File: config.mk
export PLATFORM = asap7
export DESIGN_NAME = icache_refill_ctrl
export DESIGN_NICKNAME = d
export VERILOG_FILES = /design/src/rtl/icache_refill_ctrl.sv
export SDC_FILE = /design/constraint.sdc
export NUM_CORES = 1
export LEC_CHECK = 0
export ABC_CLOCK_PERIOD_IN_PS = 420
export BUFFER_PORTS_ARGS = -buffer_cell BUFx2_ASAP7_75t_R
export CAP_MARGIN = 5
export CORE_UTILIZATION = 57
export CORNER = BC
export DETAILED_ROUTE_END_ITERATION = 12
export PLACE_DENSITY = 0.86
export SLEW_MARGIN = 20
export SYNTH_ARGS = -nofsm -noshare
export SYNTH_HDL_FRONTEND = slang
export SYNTH_SLANG_ARGS = --single-unit
File: constraint.sdc
# times in ps, capacitances in fF
create_clock -name clk -period 420 [get_ports clk]
set_clock_uncertainty 5 [all_clocks]
set_input_delay 84 -clock clk [delete_from_list [all_inputs] [get_ports clk]]
set_output_delay 84 -clock clk [all_outputs]
set_load 1 [all_outputs]
File: src/rtl/icache_refill_ctrl.sv
// Miss handler and line refill sequencer for a direct-mapped instruction code memory.
// Optional miss counter output enabled by defining ICACHE_MISS_CNT_EN.
module icache_refill_ctrl #(
    parameter int LINE_WORDS = 4,
    parameter int NUM_LINES  = 64,
    parameter int ADDR_W     = 32
) (
    input  logic              clk,
    input  logic              rst_n,
    input  logic              fetch_valid,
    input  logic [ADDR_W-1:0] fetch_address,
    output logic              fetch_stall,
    output logic              misaligned_err,
    input  logic              flush,
    output logic              mem_req,
    output logic [ADDR_W-1:0] mem_addr,
    input  logic              mem_gnt,
    input  logic              mem_rvalid,
    input  logic [31:0]       mem_rdata,
    output logic              refill_we,
    output logic [ADDR_W-1:0] refill_address,
    output logic [31:0]       refill_data,
    output logic              busy
`ifdef ICACHE_MISS_CNT_EN
    ,
    output logic [31:0]       miss_count
`endif
);

    localparam int OFF    = $clog2(LINE_WORDS * 4);
    localparam int IDX    = $clog2(NUM_LINES);
    localparam int WW     = $clog2(LINE_WORDS);
    localparam int LINE_W = ADDR_W - OFF;
    localparam int TAG_W  = ADDR_W - OFF - IDX;
    localparam logic [WW-1:0] LAST_BEAT = WW'(LINE_WORDS - 1);

    typedef enum logic [1:0] {IDLE, REQ, FILL, COMMIT} state_t;

    state_t              state_reg;
    logic [NUM_LINES-1:0] valid_reg;
    logic [TAG_W-1:0]    tag_ram [NUM_LINES];
    logic [LINE_W-1:0]   line_reg;
    logic [WW-1:0]       cnt_reg;
    logic                flush_pend_reg;

    logic [IDX-1:0]      fetch_index;
    logic [TAG_W-1:0]    fetch_tag;
    logic                misaligned;
    logic                hit;
    logic                unused_offset;

    assign fetch_index   = fetch_address[OFF+IDX-1:OFF];
    assign fetch_tag     = fetch_address[ADDR_W-1:OFF+IDX];
    assign misaligned    = |fetch_address[1:0];
    assign hit           = valid_reg[fetch_index] && (tag_ram[fetch_index] == fetch_tag);
    assign unused_offset = &{1'b0, fetch_address[OFF-1:2]};

    assign busy        = (state_reg != IDLE);
    assign fetch_stall = busy | (fetch_valid & ~hit & ~misaligned);

    // The line register holds {tag, index} of the miss for the whole refill,
    // so the CPU may wander on fetch_address while stalled.
    always_ff @(posedge clk) begin
        if (!rst_n) begin
            state_reg      <= IDLE;
            valid_reg      <= '0;
            cnt_reg        <= '0;
            flush_pend_reg <= 1'b0;
            line_reg       <= '0;
            mem_req        <= 1'b0;
            mem_addr       <= '0;
            refill_we      <= 1'b0;
            refill_address <= '0;
            refill_data    <= '0;
            misaligned_err <= 1'b0;
        end else begin
            refill_we      <= 1'b0;
            misaligned_err <= 1'b0;
            case (state_reg)
                IDLE: begin
                    if (flush) begin
                        valid_reg <= '0;
                    end
                    if (fetch_valid && misaligned) begin
                        misaligned_err <= 1'b1;
                    end else if (fetch_valid && !hit) begin
                        line_reg  <= fetch_address[ADDR_W-1:OFF];
                        mem_addr  <= {fetch_address[ADDR_W-1:OFF], {OFF{1'b0}}};
                        mem_req   <= 1'b1;
                        state_reg <= REQ;
                    end
                end
                REQ: begin
                    if (flush) begin
                        flush_pend_reg <= 1'b1;
                    end
                    if (mem_gnt) begin
                        mem_req   <= 1'b0;
                        state_reg <= FILL;
                    end
                end
                FILL: begin
                    if (flush) begin
                        flush_pend_reg <= 1'b1;
                    end
                    if (mem_rvalid) begin
                        refill_we      <= 1'b1;
                        refill_address <= {line_reg, cnt_reg, 2'b00};
                        refill_data    <= mem_rdata;
                        if (cnt_reg == LAST_BEAT) begin
                            cnt_reg   <= '0;
                            state_reg <= COMMIT;
                        end else begin
                            cnt_reg <= cnt_reg + 1'b1;
                        end
                    end
                end
                COMMIT: begin
                    // A flush seen at any point of the refill wins over the new line.
                    if (flush_pend_reg || flush) begin
                        valid_reg <= '0;
                    end else begin
                        valid_reg[line_reg[IDX-1:0]] <= 1'b1;
                    end
                    flush_pend_reg <= 1'b0;
                    state_reg      <= IDLE;
                end
                default: state_reg <= IDLE;
            endcase
        end
    end

    always_ff @(posedge clk) begin
        if (rst_n && state_reg == COMMIT) begin
            tag_ram[line_reg[IDX-1:0]] <= line_reg[LINE_W-1:IDX];
        end
    end

`ifdef ICACHE_MISS_CNT_EN
    logic [31:0] miss_count_reg;

    always_ff @(posedge clk) begin
        if (!rst_n) begin
            miss_count_reg <= '0;
        end else if (flush) begin
            miss_count_reg <= '0;
        end else if (state_reg == IDLE && fetch_valid && !misaligned && !hit
                     && miss_count_reg != 32'hFFFF_FFFF) begin
            miss_count_reg <= miss_count_reg + 32'd1;
        end
    end

    assign miss_count = miss_count_reg;
`endif

endmodule

Yosys cells after proc, flatten, opt, wreduce, memory -nomap -nowiden. Memory sizes are Yosys's and may differ from the RTL's. Index checks and enable logic that the tools add are counted.

Register bits after elaboration: 162. Bits in latches: 0. RAM bits: 1408. Memory bits (read-only): 0. Bits of input ports: 70. Output and inout port bits: 101. Word-level logic and storage cells: 80. Memories: 1.

Add/subtract/negate cells: 1. Multiply operators: 0. Div/mod/pow operators: 0. $lt $le $gt $ge: 3. Equality and inequality tests: 12. Shifts and indexed selects: 0. Multiplexer cells: 24. Bitwise logic cells: 7. Reduce and logical (&&, ||, !) cells: 22.

Memories: tag_ram (depth 64, bits a word 22, read ports 1, clocked after memory_dff 0, write ports 1, line 41) `logic [TAG_W-1:0] tag_ram [NUM_LINES];`.

Operator list (number): 64-bit two-way mux (2); 64-bit one-hot mux with 2 select lines (1); 64-bit OR (1); 22-bit == test (1); 6-bit by 7-bit < comparator with 1-bit output, second input constant (2); 2-bit two-way mux (6); 2-bit inequality test, second input constant (6); 1-bit two-way mux (10); 2-bit AND reduction (5); 2-bit one-hot mux with 4 select lines (1); 2-bit nonzero test (4); 1-bit binary-select mux with 6-bit select (1); 1-bit demux with 6-bit select (1); 2-bit == test, second input constant (3); 6-bit by 1-bit greater-or-equal comparator with 1-bit output, second input constant (1); 1-bit logical AND (5); 5-bit AND reduction (1); 1-bit one-hot mux with 2 select lines (2); 4-bit AND reduction (1); 2-bit OR reduction (2); 1-bit inverter (3); 3-bit AND reduction (1); 2-bit by 1-bit adder with 2-bit output, second input constant (1); 1-bit bitwise AND (2); other kinds (6) (6).

Logic depth before layout (Yosys ltp). Gate-level depths: netlist of the first run.

Depth in word-level cells: 8. Mapped depth: 18. Depth with buffers taken out: 12.

Least setup slack after synthesis of the first run. Ideal clock, no wire load.

Path kind: input -> output. Start: input fetch_address[4]. End: output fetch_stall. Arrival time: 359.5 ps. Data required time: 331.0 ps. Setup slack: -28.5 ps. Stages: 14. Path buffers: 5. Cells stage by stage: BUFx6f -> BUFx6f -> BUFx3 -> BUFx2 -> OA211x2 -> OR5x1 -> AO21x1 -> AO32x1 -> XNOR2x2 -> AND4x1 -> AND4x1 -> AO21x2 -> BUFx3 -> NAND2x1.

Longest elaborated chain between the ends: 7. Elaborated cells on any way between the ends: 9. Classes of those cells: 1 x eq/ne; 2 x mux; 4 x bitwise; 1 x reduce/logical; 1 x memory.

Ends and longest elaborated chain: from (decl) (line 11) `input logic [ADDR_W-1:0] fetch_address,`; memory 64 x 22 bit / 1-bit binary-select mux with 6-bit select (equally long branches); 22-bit == test / 1-bit two-way mux (equally long branches) (line 55) `assign hit = valid_reg[fetch_index] && (tag_ram[fetch_index] == fetch_tag);`; 1-bit logical AND (*) (line 55); 1-bit inverter (*) (line 59) `assign fetch_stall = busy | (fetch_valid & ~hit & ~misaligned);`; 1-bit bitwise AND (*) (2 in a row) (line 59); 1-bit OR (*) (line 59); to (decl) (line 12) `output logic fetch_stall,`.

Mark *: on every way between the ends. The rest lies on a longest branch, timed or not. The select of a mux whose other input is x is not followed.

Worst setup path after layout of the first run. Ends and elaborated chain as after synthesis.

==> impl_results.md, run 1 <==
* Status: complete, but fails checks
* Failing checks: negative setup slack
* Worst min-delay path class: in -> reg
* CP top delay family: simple AND/OR/NAND/NOR gates
* Synth unique cells at a little over 40
* DRC violations left at 0
* Die H at around 45 um
* Clock latency on the worst-skew pair at approximately 84 ps
* Drt pass-1 iters at 6
* Seq cells post-synth at between 1500 and 2000
* Max-slew headroom at 35.9%
* IO Port Bufs at ~160
* Diodes inserted at 0
* Dpl cell area at between 1000 and 1500 um^2
* Share of layout cells above drive strength 1 at about two fifths
* Fmax at between 1500 and 2000 MHz
* Ports at 171
* Final critical-path setup slack at -96.7 ps
* Pwr Total at between 10 and 15 mW
* Net Sw Power at between 2 and 3 mW
* RSZ-0062 raised after global routing: yes
* Area growth syn-to-layout at 5.42%
* Total number of vias at approximately 76000
* Main flop type after synthesis: DFFHQNx1
* Total GRT Usage at between 10 and 15%
* Root Driver: BUFx16f
* DIE AREA at around 2000 um^2
* Dpl hpwl at 17600 um
* Net Sw Frac at about 23%
* Clock network fraction of total power at a little over two fifths
* Async S/R FF share, synth at 0%
* Clock sinks at approximately 1600
* Comb pwr share at approximately 8.4%
* Pwr Density at between 10000 and 15000 nW/um^2
* Post-Route WL at roughly 27000 um
* Worst-path clk slew at roughly 16 ps
* Final hold slack at roughly 17 ps
* Path type of the worst setup path: in -> out
* Setup-failing EPs final at 1
* Period utilization at 123%
* Type of destination of the critical path: output port
* Synth Instances at ~8200
* Maximum VDD drop at 5430 uV
* Initial DRC count at 2137
* Die Wd at roughly 45 um
* Clock buffer depth at 3
* Worst EP arrival at between 400 and 500 ps
* Critical path fanouts, max at 12
* Core area at around 1800 um^2
* Global-route wire length before repair at approximately 39000 um
* Max stage delay cell, worst path: OR5x1
* Final hold vios at 0
* Fin area at roughly 1100 um^2
* Internal power at 8.84 mW
* Slew Viols, Final at 0
* GP Congestion at a little over 0.6
* Vias/cell at just under 9
* Max-cap violations at 0
* Worst Tran Pin Value at between 200 and 250 ps
* Worst path max stage delay at ~45 ps
* Row cnt at ~160
* Hold path cells at 3
* Synthesis warning total at 1
* Minimum clock period at between 500 and 600 ps
* CTS tree: done
* Max reg flops at around 1400
* P_leak at around 840 nW
* Critical path data required time at 331 ps
* WP depth at 15
* Initial Util at 57.3%
* Dpl ws at -90.8 ps
* Mean area per synthesized cell at ~0.13 um^2
* Routed Antenna Nets at 0
* Total CTS buffers at 77
* CP bufs+invs at 5
* Startpoint class of the critical path: input port
* # H-tree levels at 3
* Total grt overflow at 0
* Mapped Area at 1060 um^2
* Post-synthesis sequential area ratio at about 43%
* Flop pwr share at ~49%
* R2R cell count at 13
* Most used cell, CP: BUFx12f
* Util after Layout at roughly 60%
* Crit-path cells: BUFx8 > BUFx12f > BUFx12f > BUFx6f > OR2x2 > OAI21x1 > AO222x2 > AOI211x1 > OR5x1 > NAND3x1 > AND5x1 > AND4x1 > AO21x2 > NAND2x2 > BUFx2
* WL/cell at 3.09 um
* Largest net degree at the start of global routing at approximately 110
* Vias in the first global route at ~67000
* Nets at approximately 8200
per-layer routing:
metal | up-vias | global-route usage, % | wire length, um
M3 | 6615 | 29.2 | 12300
M6 | 6 | 0.0449 | 33
M7 | - | 0.0675 | 16
M4 | 540 | 6.24 | 4930
M1 | 27400 | - | -
M2 | 41500 | 34.2 | 8300
M5 | 29 | 3.66 | 904
cells by family (layout without fill, tap and decap cells):
group	count (synthesis)	in the layout	synth area share [%]
compound gates	2768	2768	27.5
xor+xnor	19	19	0.290
other cells	1	6	0.00413
buf+inv	1389	1342	8.21
simple gates	2485	2486	20.8
flops	1570	1570	43.2
cell usage in the layout, fill, tap and decap left out, drive strengths merged, types with 21 or more instances in the layout:
master	count
OA21	1534
AND4	21
OA211	567
DFFHQN	1570
OR4	111
OR3	92
AO33	123
NAND2	2052
AO21	462
AND2	22
INV	590
OAI21	28
OR2	59
BUF	745
AND3	47
NOR2	55
Yosys cell counts (59+ instances only):
cell type	count	area, um^2
NAND2x1	2052	180
DFFHQNx1	1570	458
OA21x2	1534	157
BUFx2	727	53.0
INVx1	568	24.8
OA211x2	567	66.1
AO21x1	461	40.3
AO33x2	123	17.9
OR4x1	111	11.3
OR3x1	92	8.05
BUFx3	69	6.04
OR2x2	59	5.16
worst paths after layout:
| path | from | endpoint | slack, ps |
|---|---|---|---|
| setup reg to reg | tag_ram[49][8]$_DFFE_PP_ | line_reg[15]$_SDFFE_PN0P_ | 50 |
| hold reg to reg | valid_reg[38]$_SDFFE_PN0P_ | valid_reg[38]$_SDFFE_PN0P_ | 32 |
| hold / removal | fetch_valid | misaligned_err$_SDFF_PN0_ | 17 |
| setup / recovery | fetch_address[4] | fetch_stall | -97 |
power groups by stage:
stage | combinational, mW | sequential [mW] | clock [mW]
final | 0.961 | 5.67 | 4.87
after global routing | 0.978 | 5.67 | 5.00
after CTS | 0.937 | 5.68 | 4.85
after detailed placement | 0.922 | 5.88 | 0
after global placement | 0.918 | 5.88 | 0
after floorplan | 0.747 | 5.88 | 0
worst register-to-register path, stage delays in order (launching register included):
cell and delay [ps]:
DFFHQNx1 48, NAND2x2 7, AO33x2 30, OR4x1 31
OA211x2 36, AO21x1 22, XNOR2x2 21, AND5x1 25
AND4x1 24, AO21x2 27, BUFx3 19, NOR2x1 11
BUFx6f 24, OA211x2 30
final cells by class:
class / count / area (um^2)
fillers: 8431 / 732
multi-input cells: 5273 / 516
flip-flops and latches: 1570 / 458
repair buffers: 630 / 63.5
clock buffers: 115 / 38.7
inverters: 570 / 25.4
well taps: 398 / 11.6
clock inverters: 27 / 4.49
tie cells: 6 / 0.262
what timing repair did:
action                     4_1_cts  5_1_grt
hold endpoints to repair         1        0
setup endpoints to repair        1        1
setup buffers                    7        6
gates resized for setup         36       11
pin swaps                        7        2
hold buffers                     1        0
cloned                           3        1
per-stage QoR:
| step | setup TNS [ps] | std cells |
|---|---|---|
| 6_report | -96.7 | 8589 |
| 5_1_grt | -103 | 8589 |
| 4_1_cts | -80.5 | 8582 |
| 3_5_place_dp | -2221 | 8429 |
| 3_3_place_gp | -2110 | 8429 |
| 2_1_floorplan | -9.83 | 8237 |
No activity file was read; power rests on OpenSTA's default activity.
==> run 2, diff against run 1 <==
--- a/config.mk
+++ b/config.mk
@@ -5,12 +5,14 @@
 export SDC_FILE = /design/constraint.sdc
 export NUM_CORES = 1
 export LEC_CHECK = 0
+export ABC_AREA = 1
 export ABC_CLOCK_PERIOD_IN_PS = 420
 export BUFFER_PORTS_ARGS = -buffer_cell BUFx2_ASAP7_75t_R
 export CAP_MARGIN = 5
 export CORE_UTILIZATION = 57
 export CORNER = BC
 export DETAILED_ROUTE_END_ITERATION = 12
+export GPL_TIMING_DRIVEN = 0
 export PLACE_DENSITY = 0.86
 export SLEW_MARGIN = 20
 export SYNTH_ARGS = -nofsm -noshare
==> constraint.sdc (replaced) <==
# times in ps, capacitances in fF
create_clock -name clk -period 420 [get_ports clk]
set_clock_uncertainty 5 [all_clocks]
set_input_delay 84 -clock clk [delete_from_list [all_inputs] [get_ports clk]]
set_output_delay 84 -clock clk [all_outputs]
set_load 2 [all_outputs]
==> impl_results.md, run 2 <==
* Worst path max stage delay at 30 ps
* Slew Viols, Final at 0
* Final critical-path setup slack at -114 ps
* Main flop type after synthesis: DFFHQNx1
* Critical path data required time at 331 ps
* CP top delay family: simple AND/OR/NAND/NOR gates
* Maximum VDD drop at approximately 6700 uV
* Final Non-Filler Cells at 10600
* Multi-input logic area at approximately 630 um^2
* P_leak at between 800 and 900 nW
* Wire length on M4 at roughly 14000 um
* Mapped Area at around 1200 um^2
* Total CTS buffers at around 80
* CTS tree: done
* Share of layout cells above drive strength 1 at approximately 18%
* Setup-failing EPs final at 11
* Area growth syn-to-layout at 7.88%
* Period utilization at 127%
* Synth Instances at roughly 9800
* Vias in the first global route at ~83000
* Util after Layout at 61.8%
* WL/cell at between 5 and 6 um
* Worst-path clk slew at 15 ps
* Critical path fanouts, max at 10
* M3 wire length at around 21000 um
* Seq cells post-synth at 1570
* Net Sw Power at 3.60 mW
* Sequential cell area at between 400 and 500 um^2
* Dpl hpwl at approximately 37000 um
* Clock network fraction of total power at between 40% and 50%
* Routed Antenna Nets at 0
* Net Sw Frac at around 28%
* Async S/R FF share, synth at 0%
* Ports at approximately 170
* Post-synth top area share at between 30% and 40%
* Dpl cell area at between 1000 and 1500 um^2
* Synthesis warning total at 1
* Drt pass-1 iters at 8
* Dpl ws at -135 ps
* Total grt overflow at 0
* IO Port Bufs at 155
* DRC violations left at 0
* Fin area at ~1300 um^2
* Die Wd at approximately 48 um
* Total number of vias at 103000
* Root Driver: BUFx16f
* Initial DRC count at 3201
* Most area-consuming cells after synthesis: DFFHQNx1, NOR2x1, AO21x1
* Commonest cells after routing, fill and taps aside: NOR2x1, DFFHQNx1, AO21x1, OAI21x1, INVx1
* Crit-path cells: BUFx12f > BUFx3 > BUFx12f > BUFx12f > BUFx6f > NOR2x1 > OAI21x1 > NOR2x1 > OAI21x1 > AOI21x1 > OAI21x1 > NAND2x1 > XOR2x2 > NOR2x1 > NAND2x1 > NOR2x1 > NAND2x1 > OAI21x1 > NAND2x2 > BUFx6f
* Post-synth top area cell: DFFHQNx1
* Final hold vios at 0
* Fmax at 1870 MHz
* Count leader, synth: NOR2x1
* Clock buffer depth at 3
* RSZ-0062 raised after global routing: yes
* Filler instances at between 9000 and 10000
* Minimum clock period at 534 ps
* Core area at around 2100 um^2
* Flop pwr share at 43.8%
* Status: complete, but fails checks
* Worst EP arrival at approximately 450 ps
* Die H at ~48 um
* Worst min-delay path class: in -> reg
* Internal power at about 9.4 mW
* Comb pwr share at roughly 16%
* Row cnt at 169
* Max reg flops at around 1400
* Diodes inserted at 0
* Path type of the worst setup path: in -> out
* Type of destination of the critical path: output port
* Startpoint class of the critical path: input port
* Most common cell after layout, fill and taps aside: NOR2x1
* Synth unique cells at 29
* Global-route wire length before repair at ~70000 um
* Failing checks: negative setup slack
* Post-Route WL at approximately 54000 um
* DIE AREA at about 2300 um^2
* M2 WL at about 11000 um
* Inst Count DP at 10400
* Largest net degree at the start of global routing at 27
* CP bufs+invs at 6
* # H-tree levels at 3
* Pwr Density at approximately 10000 nW/um^2
* Post-synthesis sequential area ratio at 38.3%
* Max stage delay cell, worst path: BUFx6f
* Vias/cell at about 10
* Top cells by count, synth: NOR2x1, DFFHQNx1, AO21x1
* Clock latency on the worst-skew pair at 93 ps
* Clock sinks at approximately 1600
* Max-cap violations at 0
* Total GRT Usage at between 20% and 30%
* Max-slew headroom at between 50% and 60%
* GP Congestion at 0.815
* Nets at 10200
* Worst Tran Pin Value at about 150 ps
* Mean area per synthesized cell at between 0.1 and 0.15 um^2
* Initial Util at 57.3%
-- run 2: repair_timing --
item                                    4_1_cts  5_1_grt
hold buffers                                 34        0
gates resized for setup                     213      132
setup buffers                                11       71
endpoints found under the setup margin        1       14
gates cloned                                  2        6
pin swaps                                     9       50
hold endpoints to repair                     34        0
-- run 2: area by class of cell --
class | count | area share, %
multi-input cells | 6497 | 49.2
flip-flops and latches | 1570 | 35.5
plain buffers | 824 | 6.09
clock buffers | 127 | 3.37
inverters | 883 | 3.00
repair buffers | 279 | 1.82
well taps | 423 | 0.955
clock inverters | 18 | 0.125
tie cells | 6 | 0.0203
-- run 2: cell families (layout without fill, tap and decap cells) --
| kind of cell | count (synthesis) | after routing | share of synthesized area [%] |
|---|---|---|---|
| DFF | 1570 | 1570 | 38.3 |
| and+or+nand+nor | 3319 | 3319 | 25.4 |
| buffers and inverters | 1711 | 2131 | 8.84 |
| AOI/OAI and AO/OA | 3175 | 3175 | 27.5 |
| xor gates and xnor gates | 3 | 3 | 0.0402 |
| other | 1 | 6 | 0.00365 |
-- run 2: worst register-to-register path, delay by kind of cell, from the launching register on --
family	cells	stage delay, ps
AO/OA/AOI/OAI	7	110
buffers and inverters	5	94
flip-flops	1	43
AND/OR/NAND/NOR	8	87
-- run 2: path summary, 6_finish.rpt --
path	slack, ps	start	depth (start not counted)	to
worst max-delay path	-114	fetch_address[4]	20	fetch_stall
worst min-delay path	17	fetch_address[1]	4	misaligned_err$_SDFF_PN0_
worst max register to register	61	tag_ram[9][3]$_DFFE_PP_	20	line_reg[26]$_SDFFE_PN0P_
worst min register to register	42	valid_reg[56]$_SDFFE_PN0P_	2	valid_reg[56]$_SDFFE_PN0P_
-- run 2: per-stage QoR --
stage / hold WS, ps / TNS [ps] / power, mW
after CTS: 1.39 / -98.2 / 12.7
after floorplan: 40.4 / 0 / 7.18
after global routing: 16.3 / -110 / 13.0
after global placement: 41.2 / -2130 / 7.70
final: 16.6 / -174 / 13.0
after detailed placement: 41.2 / -2256 / 7.72
-- run 2: routing by layer --
metal | global-route usage, % | vias up | share of wire [%]
M6 | 1.20 | 65 | 2.4
M4 | 25.2 | 4147 | 25
M1 | - | 31900 | -
M2 | 46.3 | 51900 | 21
M7 | 0.213 | - | 0.33
M3 | 45.6 | 14500 | 39
M5 | 19.7 | 919 | 12
-- run 2: power groups by stage --
stage / registers, mW / logic, mW / clock network, mW
finish: 5.70 / 2.04 / 5.26
global placement: 5.91 / 1.80 / 0
detailed placement: 5.91 / 1.81 / 0
global route: 5.69 / 1.98 / 5.28
CTS: 5.71 / 1.85 / 5.12
floorplan: 5.91 / 1.28 / 0
==> run 3, diff against run 2 <==
--- a/config.mk
+++ b/config.mk
@@ -5,12 +5,12 @@
 export SDC_FILE = /design/constraint.sdc
 export NUM_CORES = 1
 export LEC_CHECK = 0
-export ABC_AREA = 1
 export ABC_CLOCK_PERIOD_IN_PS = 420
 export BUFFER_PORTS_ARGS = -buffer_cell BUFx2_ASAP7_75t_R
 export CAP_MARGIN = 5
 export CORE_UTILIZATION = 57
 export CORNER = BC
+export CTS_CLUSTER_DIAMETER = 20
 export DETAILED_ROUTE_END_ITERATION = 12
 export GPL_TIMING_DRIVEN = 0
 export PLACE_DENSITY = 0.86
==> impl_results.md, run 3 (synthesized netlist as in run 1, its figures left out) <==
* Worst min-delay path class: in -> reg
* Final critical-path setup slack at -127 ps
* IO Port Bufs at 161
* Dpl ws at -163 ps
* Status: complete, but fails checks
* Total GRT Usage at between 20% and 30%
* Worst-path clk slew at between 15 and 20 ps
* # H-tree levels at 3
* Clock sinks at roughly 1600
* Ports at 171
* Hold EP: misaligned_err$_SDFF_PN0_
* DIE AREA at roughly 2000 um^2
* Critical R2R Capture: line_reg[21]$_SDFFE_PN0P_
* Pwr Density at 10500 nW/um^2
* Most common cell after layout, fill and taps aside: NAND2x1
* CTS tree: done
* Commonest cells after routing, fill and taps aside: NAND2x1, DFFHQNx1, OA21x2, BUFx2, OA211x2
* Clock latency on the worst-skew pair at ~85 ps
* Critical path fanouts, max at 8
* Fmax at about 1800 MHz
* Total grt overflow at 0
* DRC violations left at 0
* Period utilization at 130%
* Final hold slack at 16.9 ps
* R2R cell count at 14
* Max-slew headroom at approximately 66%
* Hold path cells at 3
* Setup-failing EPs final at 31
* Inst Count DP at between 8000 and 9000
* Dpl cell area at between 1000 and 1500 um^2
* Initial DRC count at approximately 3400
* Vias in the first global route at about 74000
* Post-Route WL at 47800 um
* Filler instances at 8525
* Max reg flops at approximately 1400
* Slew Viols, Final at 0
* Diodes inserted at 0
* Routed Antenna Nets at 0
* Global-route wire length before repair at between 60000 and 70000 um
* Worst r2r src: tag_ram[33][4]$_DFFE_PP_
* Setup TNS at -500 ps
* Area growth syn-to-layout at 8.46%
* Row cnt at ~160
* Hold Path Origin: fetch_valid
* Initial Util at between 50 and 60%
* Fin area at around 1200 um^2
* M3 wire length at roughly 18000 um
* Startpoint class of the critical path: input port
* Worst Tran Pin Value at around 110 ps
* P_leak at between 800 and 900 nW
* Path type of the worst setup path: in -> out
* Total CTS buffers at approximately 80
* Type of destination of the critical path: output port
* Max-cap violations at 0
* Failing checks: negative setup slack
* Wire length on M4 at approximately 12000 um
* Worst EP arrival at 458 ps
* M2 WL at slightly above 10000 um
* Core area at between 1500 and 2000 um^2
* Util after Layout at between 60% and 70%
* Vias/cell at around 10
* Drt pass-1 iters at 8
* Total number of vias at between 90000 and 100k
* Maximum VDD drop at 10300 uV
* Final Non-Filler Cells at approximately 9000
* Final hold vios at 0
* Minimum clock period at between 500 and 600 ps
* Dpl hpwl at roughly 33000 um
* WL/cell at around 5.3 um
* GP Congestion at roughly 0.80
* Share of layout cells above drive strength 1 at 41.1%
* Crit. Startpoint: fetch_address[4]
* Largest net degree at the start of global routing at 28
* Critical path data required time at 331 ps
* Die Wd at 45.1 um
* Nets at roughly 8600
* Clock buffer depth at 3
* RSZ-0062 raised after global routing: yes
* R2R setup slack at between 30 and 40 ps
* Root Driver: BUFx16f
* Pwr Total at about 12 mW
* Die H at roughly 45 um
[run 3: changes by cell type in the layout (fill, tap and decap cells not counted), moves of 230 or more]
cell / before / now
OAI21x1: 950 / 28
OR2x2: 289 / 59
AOI21x1: 451 / 16
INVx1: 880 / 566
OA21x2: 219 / 1534
OA211x2: 2 / 567
NAND2x1: 437 / 2047
AO21x1: 1475 / 461
NOR2x1: 2313 / 54
[run 3: critical path, stage by stage]
cell and delay, ps:
BUFx12f 10, BUFx12f 17, BUFx12f 21, BUFx12f 19, BUFx6f 16, NAND2x1 7, AO33x2 30, OR4x1 35
AND4x1 23, AO32x1 30, XNOR2x2 23, AND4x1 24, AND4x1 24, AO21x2 18, BUFx6f 15, NAND2x2 7
BUFx6f 13
[run 3: layer usage]
layer / GRT usage [%] / part of all wire (%)
M7: 0.165 / 0.22
M3: 44.4 / 38
M2: 45.9 / 22
M6: 0.889 / 1.8
M4: 24.8 / 26
M5: 19.0 / 12
[run 3: how the worst max path moves through the flow]
stage,end,slack (ps),cells past startpoint
6_report,fetch_stall,-127,17
5_1_grt,fetch_stall,-113,18
4_1_cts,fetch_stall,-96,16
3_5_place_dp,fetch_stall,-163,16
3_3_place_gp,fetch_stall,-163,16
2_1_floorplan,fetch_stall,-11,14
[run 3: cell type report]
type                            count  area [um^2]  share of cell area (%)
Buffer                            818         76.4                    6.65
Clock buffer                      119         41.6                    3.62
Clock inverter                     19         2.51                   0.218
Inverter                          570         25.0                    2.17
Multi-Input combinational cell   5273          516                    44.9
Sequential cell                  1570          458                    39.8
Tap cell                          398         11.6                    1.01
Tie cell                            6        0.262                  0.0228
Timing Repair Buffer              231         18.9                    1.64
[run 3: power breakdown]
| part | internal [mW] | switching [mW] |
|---|---|---|
| Clock | 2.98 | 2.14 |
| Combinational | 0.458 | 0.874 |
| Sequential | 5.65 | 0.0143 |
| Total | 9.09 | 3.03 |
[run 3: what timing repair did]
| item | in CTS | in global routing |
|---|---|---|
| endpoints found under the setup margin | 31 | 16 |
| endpoints found under the hold margin | 1 | 0 |
| gates cloned | 10 | 1 |
| resized for setup | 227 | 6 |
| hold buffers | 1 | 0 |
| setup buffers | 54 | 5 |
| pin swaps | 43 | 15 |
